`config.mk`:
```
export PLATFORM = asap7
export DESIGN_NAME = axi4l_rom_read_arbiter
export DESIGN_NICKNAME = d
export VERILOG_FILES = /design/src/rtl/axi4l_rom_read_arbiter.sv
export SDC_FILE = /design/constraint.sdc
export NUM_CORES = 1
export LEC_CHECK = 0
export BUFFER_PORTS_ARGS = -buffer_cell BUFx4_ASAP7_75t_R
export CAP_MARGIN = 5
export CORE_UTILIZATION = 51
export CORNER = TC
export DETAILED_ROUTE_END_ITERATION = 8
export GPL_ROUTABILITY_DRIVEN = 0
export PLACE_DENSITY = 0.89
export SYNTH_ARGS = -nofsm -noshare
export SYNTH_HDL_FRONTEND = slang
export SYNTH_SLANG_ARGS = --single-unit
```
`constraint.sdc`:
```
# times in ps, capacitances in fF
create_clock -name clk_i -period 286 [get_ports clk_i]
set_input_delay 28.6 -clock clk_i [delete_from_list [all_inputs] [get_ports clk_i]]
set_output_delay 28.6 -clock clk_i [all_outputs]
set_load 3 [all_outputs]
```
`src/rtl/axi4l_rom_read_arbiter.sv`:
```
// Round-robin arbiter sharing one AXI4-Lite read slave among N requesters.
// One read in flight; registered address, buffered response, R timeout.
module axi4l_rom_read_arbiter #(
   parameter int NUM_MASTERS    = 2,
   parameter int ADDR_WIDTH     = 32,
   parameter int DATA_WIDTH     = 32,
   parameter int TIMEOUT_CYCLES = 256
) (
   input  logic                          clk_i,
   input  logic                          rst_ni,
   input  logic [NUM_MASTERS*ADDR_WIDTH-1:0] m_araddr_i,
   input  logic [NUM_MASTERS-1:0]        m_arvalid_i,
   output logic [NUM_MASTERS-1:0]        m_arready_o,
   output logic [DATA_WIDTH-1:0]         m_rdata_o,
   output logic [1:0]                    m_rresp_o,
   output logic [NUM_MASTERS-1:0]        m_rvalid_o,
   input  logic [NUM_MASTERS-1:0]        m_rready_i,
   output logic [ADDR_WIDTH-1:0]         s_araddr_o,
   output logic                          s_arvalid_o,
   input  logic                          s_arready_i,
   input  logic [DATA_WIDTH-1:0]         s_rdata_i,
   input  logic [1:0]                    s_rresp_i,
   input  logic                          s_rvalid_i,
   output logic                          s_rready_o,
   output logic                          timeout_o
);

   localparam int GW = (NUM_MASTERS > 1) ? $clog2(NUM_MASTERS) : 1;
   localparam int GW1 = GW + 1;
   localparam int CW = (TIMEOUT_CYCLES > 1) ? $clog2(TIMEOUT_CYCLES) : 1;
   localparam bit TO_EN = (TIMEOUT_CYCLES > 0);
   localparam logic [CW-1:0] TO_LAST =
      CW'((TIMEOUT_CYCLES > 0) ? TIMEOUT_CYCLES - 1 : 0);

   typedef enum logic [2:0] {
      S_IDLE,
      S_AR,
      S_R,
      S_RESP,
      S_DRAIN
   } state_e;

   state_e                state_q, state_d;
   logic [GW-1:0]         gnt_q, gnt_d;
   logic [GW-1:0]         last_q, last_d;
   logic [ADDR_WIDTH-1:0] addr_q, addr_d;
   logic [DATA_WIDTH-1:0] rdata_q, rdata_d;
   logic [1:0]            rresp_q, rresp_d;
   logic [CW-1:0]         cnt_q, cnt_d;
   logic                  drain_q, drain_d;

   logic [GW-1:0]         win;
   logic                  win_vld;

   assign m_rdata_o  = rdata_q;
   assign m_rresp_o  = rresp_q;
   assign s_araddr_o = addr_q;

   // Round-robin search starting one past the last granted master.
   always_comb begin
      logic [GW1-1:0] j;
      j       = '0;
      win     = '0;
      win_vld = 1'b0;
      for (int i = 0; i < NUM_MASTERS; i++) begin
         j = {1'b0, last_q} + GW1'(i + 1);
         if (j >= GW1'(NUM_MASTERS)) begin
            j = j - GW1'(NUM_MASTERS);
         end
         if (!win_vld && m_arvalid_i[j[GW-1:0]]) begin
            win_vld = 1'b1;
            win     = j[GW-1:0];
         end
      end
   end

   // Transaction FSM: next state, register updates and handshake outputs.
   always_comb begin
      state_d     = state_q;
      gnt_d       = gnt_q;
      last_d      = last_q;
      addr_d      = addr_q;
      rdata_d     = rdata_q;
      rresp_d     = rresp_q;
      cnt_d       = cnt_q;
      drain_d     = drain_q;
      m_arready_o = '0;
      m_rvalid_o  = '0;
      s_arvalid_o = 1'b0;
      s_rready_o  = 1'b0;
      timeout_o   = 1'b0;
      unique case (state_q)
         S_IDLE: begin
            // rst_ni gate keeps arready low while reset is held
            if (win_vld && rst_ni) begin
               m_arready_o[win] = 1'b1;
               addr_d  = m_araddr_i[int'(win)*ADDR_WIDTH +: ADDR_WIDTH];
               gnt_d   = win;
               last_d  = win;
               state_d = S_AR;
            end
         end
         S_AR: begin
            s_arvalid_o = 1'b1;
            if (s_arready_i) begin
               cnt_d   = '0;
               state_d = S_R;
            end
         end
         S_R: begin
            s_rready_o = 1'b1;
            if (s_rvalid_i) begin
               rdata_d = s_rdata_i;
               rresp_d = s_rresp_i;
               state_d = S_RESP;
            end else if (TO_EN && cnt_q == TO_LAST) begin
               rdata_d   = '0;
               rresp_d   = 2'b10;
               drain_d   = 1'b1;
               timeout_o = 1'b1;
               state_d   = S_RESP;
            end else begin
               cnt_d = cnt_q + 1'b1;
            end
         end
         S_RESP: begin
            m_rvalid_o[gnt_q] = 1'b1;
            s_rready_o        = drain_q;
            if (drain_q && s_rvalid_i) begin
               drain_d = 1'b0;
            end
            if (m_rready_i[gnt_q]) begin
               if (drain_q && !s_rvalid_i) begin
                  state_d = S_DRAIN;
               end else begin
                  state_d = S_IDLE;
               end
            end
         end
         S_DRAIN: begin
            s_rready_o = 1'b1;
            if (s_rvalid_i) begin
               drain_d = 1'b0;
               state_d = S_IDLE;
            end
         end
         default: begin
            state_d = S_IDLE;
         end
      endcase
   end

   // State and datapath registers.
   always_ff @(posedge clk_i or negedge rst_ni) begin
      if (!rst_ni) begin
         state_q <= S_IDLE;
         gnt_q   <= '0;
         last_q  <= GW'(NUM_MASTERS - 1);
         addr_q  <= '0;
         rdata_q <= '0;
         rresp_q <= '0;
         cnt_q   <= '0;
         drain_q <= 1'b0;
      end else begin
         state_q <= state_d;
         gnt_q   <= gnt_d;
         last_q  <= last_d;
         addr_q  <= addr_d;
         rdata_q <= rdata_d;
         rresp_q <= rresp_d;
         cnt_q   <= cnt_d;
         drain_q <= drain_d;
      end
   end

endmodule

```
-- Yosys cells after proc, flatten, opt, wreduce, memory -nomap -nowiden
Index checks and enable logic that the tools add are counted.
- bits in registers: 80
- word-level logic and storage cells: 99
- add/subtract/negate cells: 5
- magnitude comparators: 8
- equality and inequality tests: 14
- shifts and indexed selects: 1
- mux-type cells: 45
- reductions and logical operators: 18
- operators by type and width (kind ; count):
    2-to-1 mux 32 bit ; 2
    indexed part select 64 x 7 -> 32 bit ; 1
    2-to-1 mux 8 bit ; 3
    2-to-1 mux 1 bit ; 22
    2-to-1 mux 3 bit ; 7
    != test 2 bit (second input constant) ; 8
    one-hot mux 8 bit (2 select lines) ; 1
    one-hot mux 3 bit (5 select lines) ; 1
    2-to-1 mux 2 bit ; 5
    AND reduction 5 bit ; 2
    adder 8 x 1 -> 8 bit (second input constant) ; 1
    == test 8 bit (second input constant) ; 1
    < comparator 1 x 2 -> 1 bit (second input constant) ; 4
    == test 3 x 2 -> 1 bit (second input constant) ; 2
    logical AND 1 bit ; 6
    greater-or-equal comparator 2 bit (second input constant) ; 2
    AND reduction 2 bit ; 2
    AND reduction 4 bit ; 1
    nonzero test 2 bit ; 2
    == test 3 x 1 -> 1 bit (second input constant) ; 1
    == test 3 bit (second input constant) ; 1
    logical NOT 3 bit ; 1
    != test 3 bit (second input constant) ; 1
    one-hot mux 1 bit (3 select lines) ; 1
    other kinds (9) ; 13

-- Logic depth before layout (Yosys ltp)
Gate-level depths: netlist of run 1.
- depth in word-level cells: 15
- mapped depth: 7
- gate-level depth less buffers: 5

-- Worst setup path before layout of run 1
Ideal clock, no wire load.
- kind: flip-flop to flip-flop
- start: reg cnt_q[0]
- end: reg cnt_q[5]
- library setup time: 20.6 ps
- data arrival time: 246.3 ps
- path slack: 19.1 ps
- stages on the path, launching flop included: 8
- buffers on the path: 2
- cell sequence: DFFASRHQNx1 > BUFx6f > OR4x1 > BUFx6f > NOR2x2 > OAI21x1 > NAND2x2 > AO221x2
- cells in the longest elaborated chain, start to end: 4
- ends and longest elaborated chain (item ; RTL line ; text):
    start, declared ; 49 ; logic [CW-1:0] cnt_q, cnt_d;
    start signal, assigned ; 171 ; cnt_q <= cnt_d;
    adder 8 x 1 -> 8 bit ; 123 ; cnt_d = cnt_q + 1'b1;
    2-to-1 mux 8 bit ; 116 ; end else if (TO_EN && cnt_q == TO_LAST) begin
    2-to-1 mux 8 bit ; 112 ; if (s_rvalid_i) begin
    one-hot mux 8 bit (2 select lines) ; 92 ; unique case (state_q)
Parallel ways exist; a longest one is shown, timed or not. The select of a mux whose other input is x is not followed.
A chain may end at the register's enable or synchronous reset.

-- Worst setup path after layout of run 1
- start: reg state_q[1]
- end: out m_rvalid_o[1]
- cells in the longest elaborated chain, start to end: 2
- ends and longest elaborated chain (item ; RTL line ; text):
    start, declared ; 43 ; state_e state_q, state_d;
    start signal, assigned ; 165 ; state_q <= state_d;
    == test 3 x 2 -> 1 bit ; 92 ;
    2-to-1 mux 2 bit ; 92 ;
    end, declared ; 16 ; output logic [NUM_MASTERS-1:0] m_rvalid_o,
Every way passes these cells.

==> flow_summary_export.csv, run 1 <==
group,metric,value,unit
worst_setup_path,r2r_start,"state_q[2]$_DFFE_PN0P_",
sta,tightest_slew,136,ps
worst_setup_path,crit_fanout,5,
sta,min_period,281,ps
synthesis,synth_top_cell_by_area,"DFFASRHQNx1",
synthesis,synth_area,59.6,µm²
floorplanning,boundaryPins,179,
pwr,p_total,1.78,mW
floorplanning,initial_core_util,52.7,%
clocking,clock_latency,62,ps
sta,hold_ws,2.27,ps
synthesis,synth_most_common_cell,"INVx1",
routing,drc,0,
sta,final.setup_skew,4.18,ps
routing,finalWirelength,1530,µm
clocking,cts_buffer_depth,2,
synthesis,synthTopCellsByArea,"DFFASRHQNx1 (51%), INVx1 (8.1%), OA211x2 (6.7%), AO32x1 (6.5%), AOI21x1 (6.5%)",
worst_setup_path,cp.arrival,252,ps
pwr,switching_share,38.0,%
synthesis,synth_top_area_share,50.9,%
synthesis,synth-async-reset-ratio,100,%
clocking,clock_sinks,80,
synthesis,synthFlopType,"DFFASRHQNx1",
pwr,power-per-cell-area,19900,mW/mm²
synthesis,synth.distinct_cells,30,
synthesis,synth_seq_cells,80,
final_layout,register_area,30.3,µm²
final_layout,drive_gt1_share,45.1,%
sta,setup_violations,0,
floorplanning,die_y,12.8,µm
routing,drt-m2-wl,480,µm
routing,vias,5123,
routing,first_pass_iters,4,
clocking,h-tree-depth,3,
pwr,p_sw,0.677,mW
synthesis,syn_inst,423,
grt,grt_max_degree,81,
synthesis,syn_avg_cell_area,0.141,µm²
synthesis,yosys_warnings,1,
synthesis,synth_commonest_cells,"INVx1 (111), DFFASRHQNx1 (80), NAND2x1 (38)",
sta,rsz0062_at_grt,"true",
final_layout,multi_input_area,22.5,µm²
pwr,vdd_drop_max,0.00982,V
outcome,status,"completed",
clocking,cts-root-buf,"BUFx4",
floorplanning,core_area,113,µm²
routing,route.m3.wl,714,µm
floorplanning,rows,39,
grt,grt_use_total,11.4,%
grt,grt_pass1_vias,5042,
routing,wl_m4,268,µm
sta,fin_setup_tns,0,ps
final_layout,fin_nets,840,
routing,detail_route.wl_per_cell,1.87,µm
synthesis,seq_area_frac_synth,50.9,%
pwr,seqPwrFrac,34.6,%
clocking,cts-buffers-inserted,9,
worst_setup_path,setup.worst_path.end_class,"primary output",
clocking,cts_tree,"done",
worst_setup_path,worst_setup_path_start_kind,"register",
clocking,clk_pin_slew_worst_paths,23,ps
job,max_cap_viol_count,0,
routing,antenna_left,0,
routing,via_per_inst,6.28,
final_layout,diodes,0,
worst_setup_path,reg2reg_to,"state_q[0]$_DFFE_PN0P_",
worst_setup_path,regToRegSetupSlack,12,ps
routing,drt_iter0_drc,165,
placed_design,hpwl,1090,µm
sta,finalHoldViolCount,0,
sta,fmax,3.56,GHz
grt,grt_pass1_wl,2440,µm
final_layout,final_util,79.2,%
worst_setup_path,critical_path_required,257,ps
worst_setup_path,setup.worst_path.class,"reg -> out",
pwr,p_comb_share,54.7,%
pwr,p_int,1.10,mW
worst_hold_path,hold_class,"in -> async",
sta,slew_headroom,57.6,%
floorplanning,die_w,12.8,µm
placed_design,io_buffers,178,
final_layout,synthToLayoutAreaGrowth,50.2,%
pwr,p_leak,70.3,nW
sta,finalCritPeriodShare,98.2,%
pwr,clock_power_share,10.7,%
worst_setup_path,rr_worst_depth,6,
floorplanning,die_area,164,µm²
grt,overflow,0,
sta,maxSlewViolCount,0,
final_layout,nFillCells,487,
-- logic make-up (layout without fill, tap and decap cells) --
logic type,Yosys count,after routing,share of synthesized area [%]
buffers and inverters,140,375,12.4
and+or+nand+nor,77,78,11.8
other,1,80,0.0733
DFF,80,80,50.9
AOI/OAI and AO/OA,125,125,24.8
-- state kept, by name, summed over array words and instances (netlist names) --
name,cells
m_rdata_o,32
s_araddr_o,32
cnt_q,8
state_q,3
m_rresp_o,2
drain_q,1
gnt_q,1
last_q,1
-- worst max-delay path, cell delays in order (launching register included) --
cell and delay (ps):
DFFASRHQNx1 68, BUFx6f 28, BUFx6f 20, OR3x1 36, NOR2x1 16, BUFx6f 20
-- worst max-delay path by stage --
| stage | from | end | cells past startpoint |
|---|---|---|---|
| CTS | state_q[1]$_DFFE_PN0P_ | m_rvalid_o[1] | 5 |
| finish | state_q[1]$_DFFE_PN0P_ | m_rvalid_o[1] | 5 |
| global route | state_q[1]$_DFFE_PN0P_ | m_rvalid_o[1] | 5 |
| floorplan | cnt_q[0]$_DFFE_PN0P_ | cnt_q[5]$_DFFE_PN0P_ | 7 |
| global placement | state_q[0]$_DFFE_PN0P_ | s_araddr_o[17]$_DFFE_PN0P_ | 5 |
| detailed placement | state_q[0]$_DFFE_PN0P_ | s_araddr_o[20]$_DFFE_PN0P_ | 5 |
-- power by group through the flow --
| stage | clock network (mW) | logic [mW] | registers, mW |
|---|---|---|---|
| final | 0.191 | 0.974 | 0.617 |
| after global routing | 0.203 | 1.02 | 0.625 |
| after CTS | 0.193 | 0.954 | 0.618 |
| after detailed placement | 0 | 0.892 | 0.628 |
| after global placement | 0 | 0.876 | 0.625 |
| after floorplan | 0 | 0.569 | 0.617 |
-- metal layers --
| layer | GRT usage (%) | vias to the layer above | part of all wire (%) |
|---|---|---|---|
| M7 | 0 | - | 0 |
| M6 | 0 | 0 | 0 |
| M5 | 3.71 | 0 | 4.2 |
| M4 | 6.90 | 69 | 18 |
| M3 | 21.7 | 451 | 47 |
| M2 | 24.3 | 2670 | 31 |
| M1 | - | 1933 | - |
-- through the flow --
stage / setup WS, ps / instances / instance area (µm²)
after floorplan: 19.1 / 502 / 63.1
after global placement: 11.0 / 745 / 82.5
after detailed placement: 5.80 / 745 / 82.5
after CTS: -2.07 / 811 / 88.7
after global routing: -2.12 / 816 / 89.6
final: 5.24 / 816 / 89.6
-- layout by cell type, fill, tap and decap left out, types with 3 or more instances in the layout --
cell and instances:
NAND2x1 37, OAI21x1 9, TIEHIx1 80, BUFx6f 11, BUFx4 183, INVx2 3, BUFx3 26, OR3x1 5
AND3x1 5, AO21x1 3, OR2x2 4, DFFASRHQNx1 80, NOR2x1 6, BUFx2 41, AND2x2 6, OA211x2 34
AO32x1 33, INVx1 107, AOI21x1 33, OA21x2 5
-- layout make-up --
class | instances | area share (%)
clock buffer | 15 | 1.66
tap | 78 | 2.54
inverter | 111 | 5.50
multi-input combinational | 203 | 25.1
tie | 80 | 3.91
sequential | 80 | 33.8
timing repair buffer | 249 | 27.4
-- repair_timing --
item	CTS	global route
hold buffers	35	0
cloned	2	0
setup buffers	14	5
endpoints found under the hold margin	35	0
pin swaps	6	11
gates resized for setup	18	16
endpoints found under the setup margin	5	10
No activity file was read; power rests on OpenSTA's default activity.
==> inputs of run 2 (changes only) <==
--- a/config.mk
+++ b/config.mk
@@ -5,13 +5,14 @@
 export SDC_FILE = /design/constraint.sdc
 export NUM_CORES = 1
 export LEC_CHECK = 0
+export ABC_AREA = 1
 export BUFFER_PORTS_ARGS = -buffer_cell BUFx4_ASAP7_75t_R
 export CAP_MARGIN = 5
 export CORE_UTILIZATION = 51
 export CORNER = TC
 export DETAILED_ROUTE_END_ITERATION = 8
 export GPL_ROUTABILITY_DRIVEN = 0
-export PLACE_DENSITY = 0.89
+export PLACE_DENSITY = 0.82
 export SYNTH_ARGS = -nofsm -noshare
 export SYNTH_HDL_FRONTEND = slang
 export SYNTH_SLANG_ARGS = --single-unit
==> run 2 against run 1 <==
  * The run now ends with setup timing unresolved
  * Synthesized area up 3.2%
  * First-iteration DRC count decreased by 12%
  * Worst hold slack improved by 1.6 ps
  * Combinational power rose by 24%
  * Die area increased by 2.7%
  * Critical endpoint is now s_rready_o
  * Largest cell class unchanged
==> flow_summary_export.csv, run 2 <==
group,metric,value,unit
synthesis,syn_avg_cell_area,0.142,µm²
synthesis,synth_area,61.5,µm²
synthesis,seq_area_frac_synth,49.3,%
final_layout,fin_nets,883,
sta,fin_ws,-7.28,ps
clocking,clk_pin_slew_worst_paths,26,ps
worst_setup_path,startpoint,"state_q[0]$_DFFE_PN0P_",
worst_setup_path,setup.worst_path.end,"s_rready_o",
clocking,cts-buffers-inserted,9,
grt,overflow,0,
grt,grt_use_total,11.0,%
routing,vias,5289,
worst_setup_path,crit_slowest_cell,"DFFASRHQNx1",
floorplanning,die_area,169,µm²
floorplanning,die_w,13.0,µm
synthesis,synth_compound_area_share,23.5,%
clocking,clock_sinks,80,
synthesis,synth_simple_gate_area_share,16.2,%
outcome,violations,"setup timing",
routing,antenna_left,0,
sta,tightest_slew,197,ps
worst_setup_path,slowest_delay,69,ps
outcome,status,"complete, but fails checks",
grt,grt_max_degree,81,
synthesis,synth.distinct_cells,30,
routing,drt_iter0_drc,146,
synthesis,syn_inst,434,
pwr,p_leak,73.0,nW
synthesis,synth_xor_area_share,1.30,%
sta,finalCritPeriodShare,103,%
synthesis,synth_top_area_share,49.3,%
worst_setup_path,crit_fanout,4,
sta,rsz0062_at_grt,"true",
synthesis,synth_comb_area_leader,"compound AO/OA/AOI/OAI gates",
worst_hold_path,hold_class,"in -> reg",
worst_setup_path,setup.worst_path.class,"reg -> out",
sta,fmax,3.41,GHz
pwr,vdd_drop_max,0.0120,V
worst_setup_path,cp.arrival,265,ps
clocking,cts_buffer_depth,2,
synthesis,synth_seq_cells,80,
clocking,cts_tree,"done",
placed_design,io_buffers,178,
final_layout,final_util,80.0,%
sta,final.setup_skew,4.18,ps
worst_setup_path,setup.worst_path.end_class,"primary output",
floorplanning,die_y,13.0,µm
placed_design,hpwl,1110,µm
job,max_cap_viol_count,0,
grt,grt_pass1_vias,5062,
floorplanning,boundaryPins,179,
floorplanning,core_area,118,µm²
worst_setup_path,reg2reg_to,"s_araddr_o[15]$_DFFE_PN0P_",
final_layout,synthToLayoutAreaGrowth,53.3,%
worst_setup_path,regToRegSetupSlack,-4,ps
synthesis,synth-async-reset-ratio,100,%
sta,hold_ws,3.84,ps
synthesis,synth_most_common_cell,"INVx1",
synthesis,yosys_warnings,1,
routing,finalWirelength,1570,µm
pwr,power-per-cell-area,21400,mW/mm²
routing,via_per_inst,6.14,
worst_setup_path,critical_path_required,257,ps
final_layout,diodes,0,
floorplanning,initial_core_util,52.2,%
worst_setup_path,worst_setup_path_start_kind,"register",
synthesis,synthTopCellsByArea,"DFFASRHQNx1 (49%), AO21x1 (9.2%), INVx1 (6.4%), NOR2x1 (6.0%), AO22x2 (4.7%)",
routing,first_pass_iters,3,
final_layout,nFillCells,546,
worst_setup_path,r2r_start,"state_q[0]$_DFFE_PN0P_",
synthesis,synth_top_cell_by_area,"DFFASRHQNx1",
final_layout,layout.cells.most_common,"BUFx4",
sta,finalHoldViolCount,0,
synthesis,synth_commonest_cells,"INVx1 (90), DFFASRHQNx1 (80), AO21x1 (65)",
clocking,h-tree-depth,3,
final_layout,layout_common_cells,"BUFx4 (181), INVx1 (87), DFFASRHQNx1 (80), TIEHIx1 (80), AO21x1 (65)",
clocking,cts-root-buf,"BUFx4",
worst_setup_path,cp_cell_sequence,"BUFx6f > NAND2x2 > NOR2x2 > INVx2 > NAND2x2 > AO21x1 > BUFx6f",
sta,maxSlewViolCount,0,
sta,min_period,293,ps
worst_setup_path,rr_worst_depth,8,
grt,grt_pass1_wl,2380,µm
clocking,clock_latency,64,ps
routing,drc,0,
synthesis,synthFlopType,"DFFASRHQNx1",
routing,detail_route.wl_per_cell,1.82,µm
floorplanning,rows,40,
synthesis,synthAdderAreaFrac,0,%
sta,setup_violations,13,
final_layout,drive_gt1_share,46.8,%
sta,slew_headroom,38.3,%
[run 2: how the worst min path moves through the flow]
stage,endpoint,depth (start not counted),slack (ps),startpoint
3_3_place_gp,m_rresp_o[1]$_DFFE_PN0P_,1,58,m_rresp_o[1]$_DFFE_PN0P_
5_1_grt,s_araddr_o[31]$_DFFE_PN0P_,3,0.6,m_araddr_i[31]
4_1_cts,m_rdata_o[2]$_DFFE_PN0P_,2,0.5,rst_ni
2_1_floorplan,last_q$_DFFE_PN1P_,0,2,rst_ni
6_report,s_araddr_o[3]$_DFFE_PN0P_,4,4,m_araddr_i[35]
3_5_place_dp,m_rresp_o[1]$_DFFE_PN0P_,1,58,m_rresp_o[1]$_DFFE_PN0P_
[run 2: worst max-delay path: cells and delay by family (launching register included)]
kind	cells	cell delay [ps]
compound gates	1	25
buf+inv	3	62
flops	1	69
simple gates	3	43
[run 2: power breakdown]
group,internal (mW),leakage (nW),total (mW),switching (mW)
logic,0.620,57.6,1.21,0.588
registers,0.521,13.4,0.606,0.0843
clock network,0.0816,1.97,0.203,0.122
total,1.22,73.0,2.02,0.794
[run 2: repair_timing]
action	CTS	global route
endpoints found under the setup margin	7	25
pin swaps	9	7
setup buffers	23	14
cloned	0	0
endpoints found under the hold margin	41	8
resized for setup	26	4
hold buffers	41	3
[run 2: kinds of logic after synthesis]
logic type	count (synthesis)
AND/OR/NAND/NOR	106
flip-flops	80
AO/OA/AOI/OAI	132
other	1
buffers and inverters	110
XOR/XNOR	5
[run 2: routing by layer]
layer	share of wire (%)	routed length [µm]	global-route usage [%]
M7	0	0	0
M6	0	0	0
M5	7.4	116	4.79
M4	10	157	3.47
M3	53	828	24.4
M2	30	466	21.4
[run 2: layout make-up]
class	instances	area (µm²)	share of cell area, %
timing repair buffer	269	26.5	28.1
inverter	94	4.29	4.55
sequential	80	30.3	32.2
tap	80	2.33	2.47
clock inverter	6	0.510	0.541
clock buffer	10	1.12	1.19
tie	80	3.50	3.71
multi-input combinational	243	25.7	27.3
[run 2: through the flow]
stage               area [µm²]  instances  worst slack (ps)  setup TNS, ps  power, mW
floorplan                 65.0        513              27.9              0       1.31
global placement          84.9        765              11.7              0       1.65
finish                    94.3        862             -7.28          -32.6       2.02
global route              94.3        862             -15.7          -74.5       2.08
CTS                       92.7        845             -5.04          -14.8       1.97
detailed placement        84.9        765              3.82              0       1.66
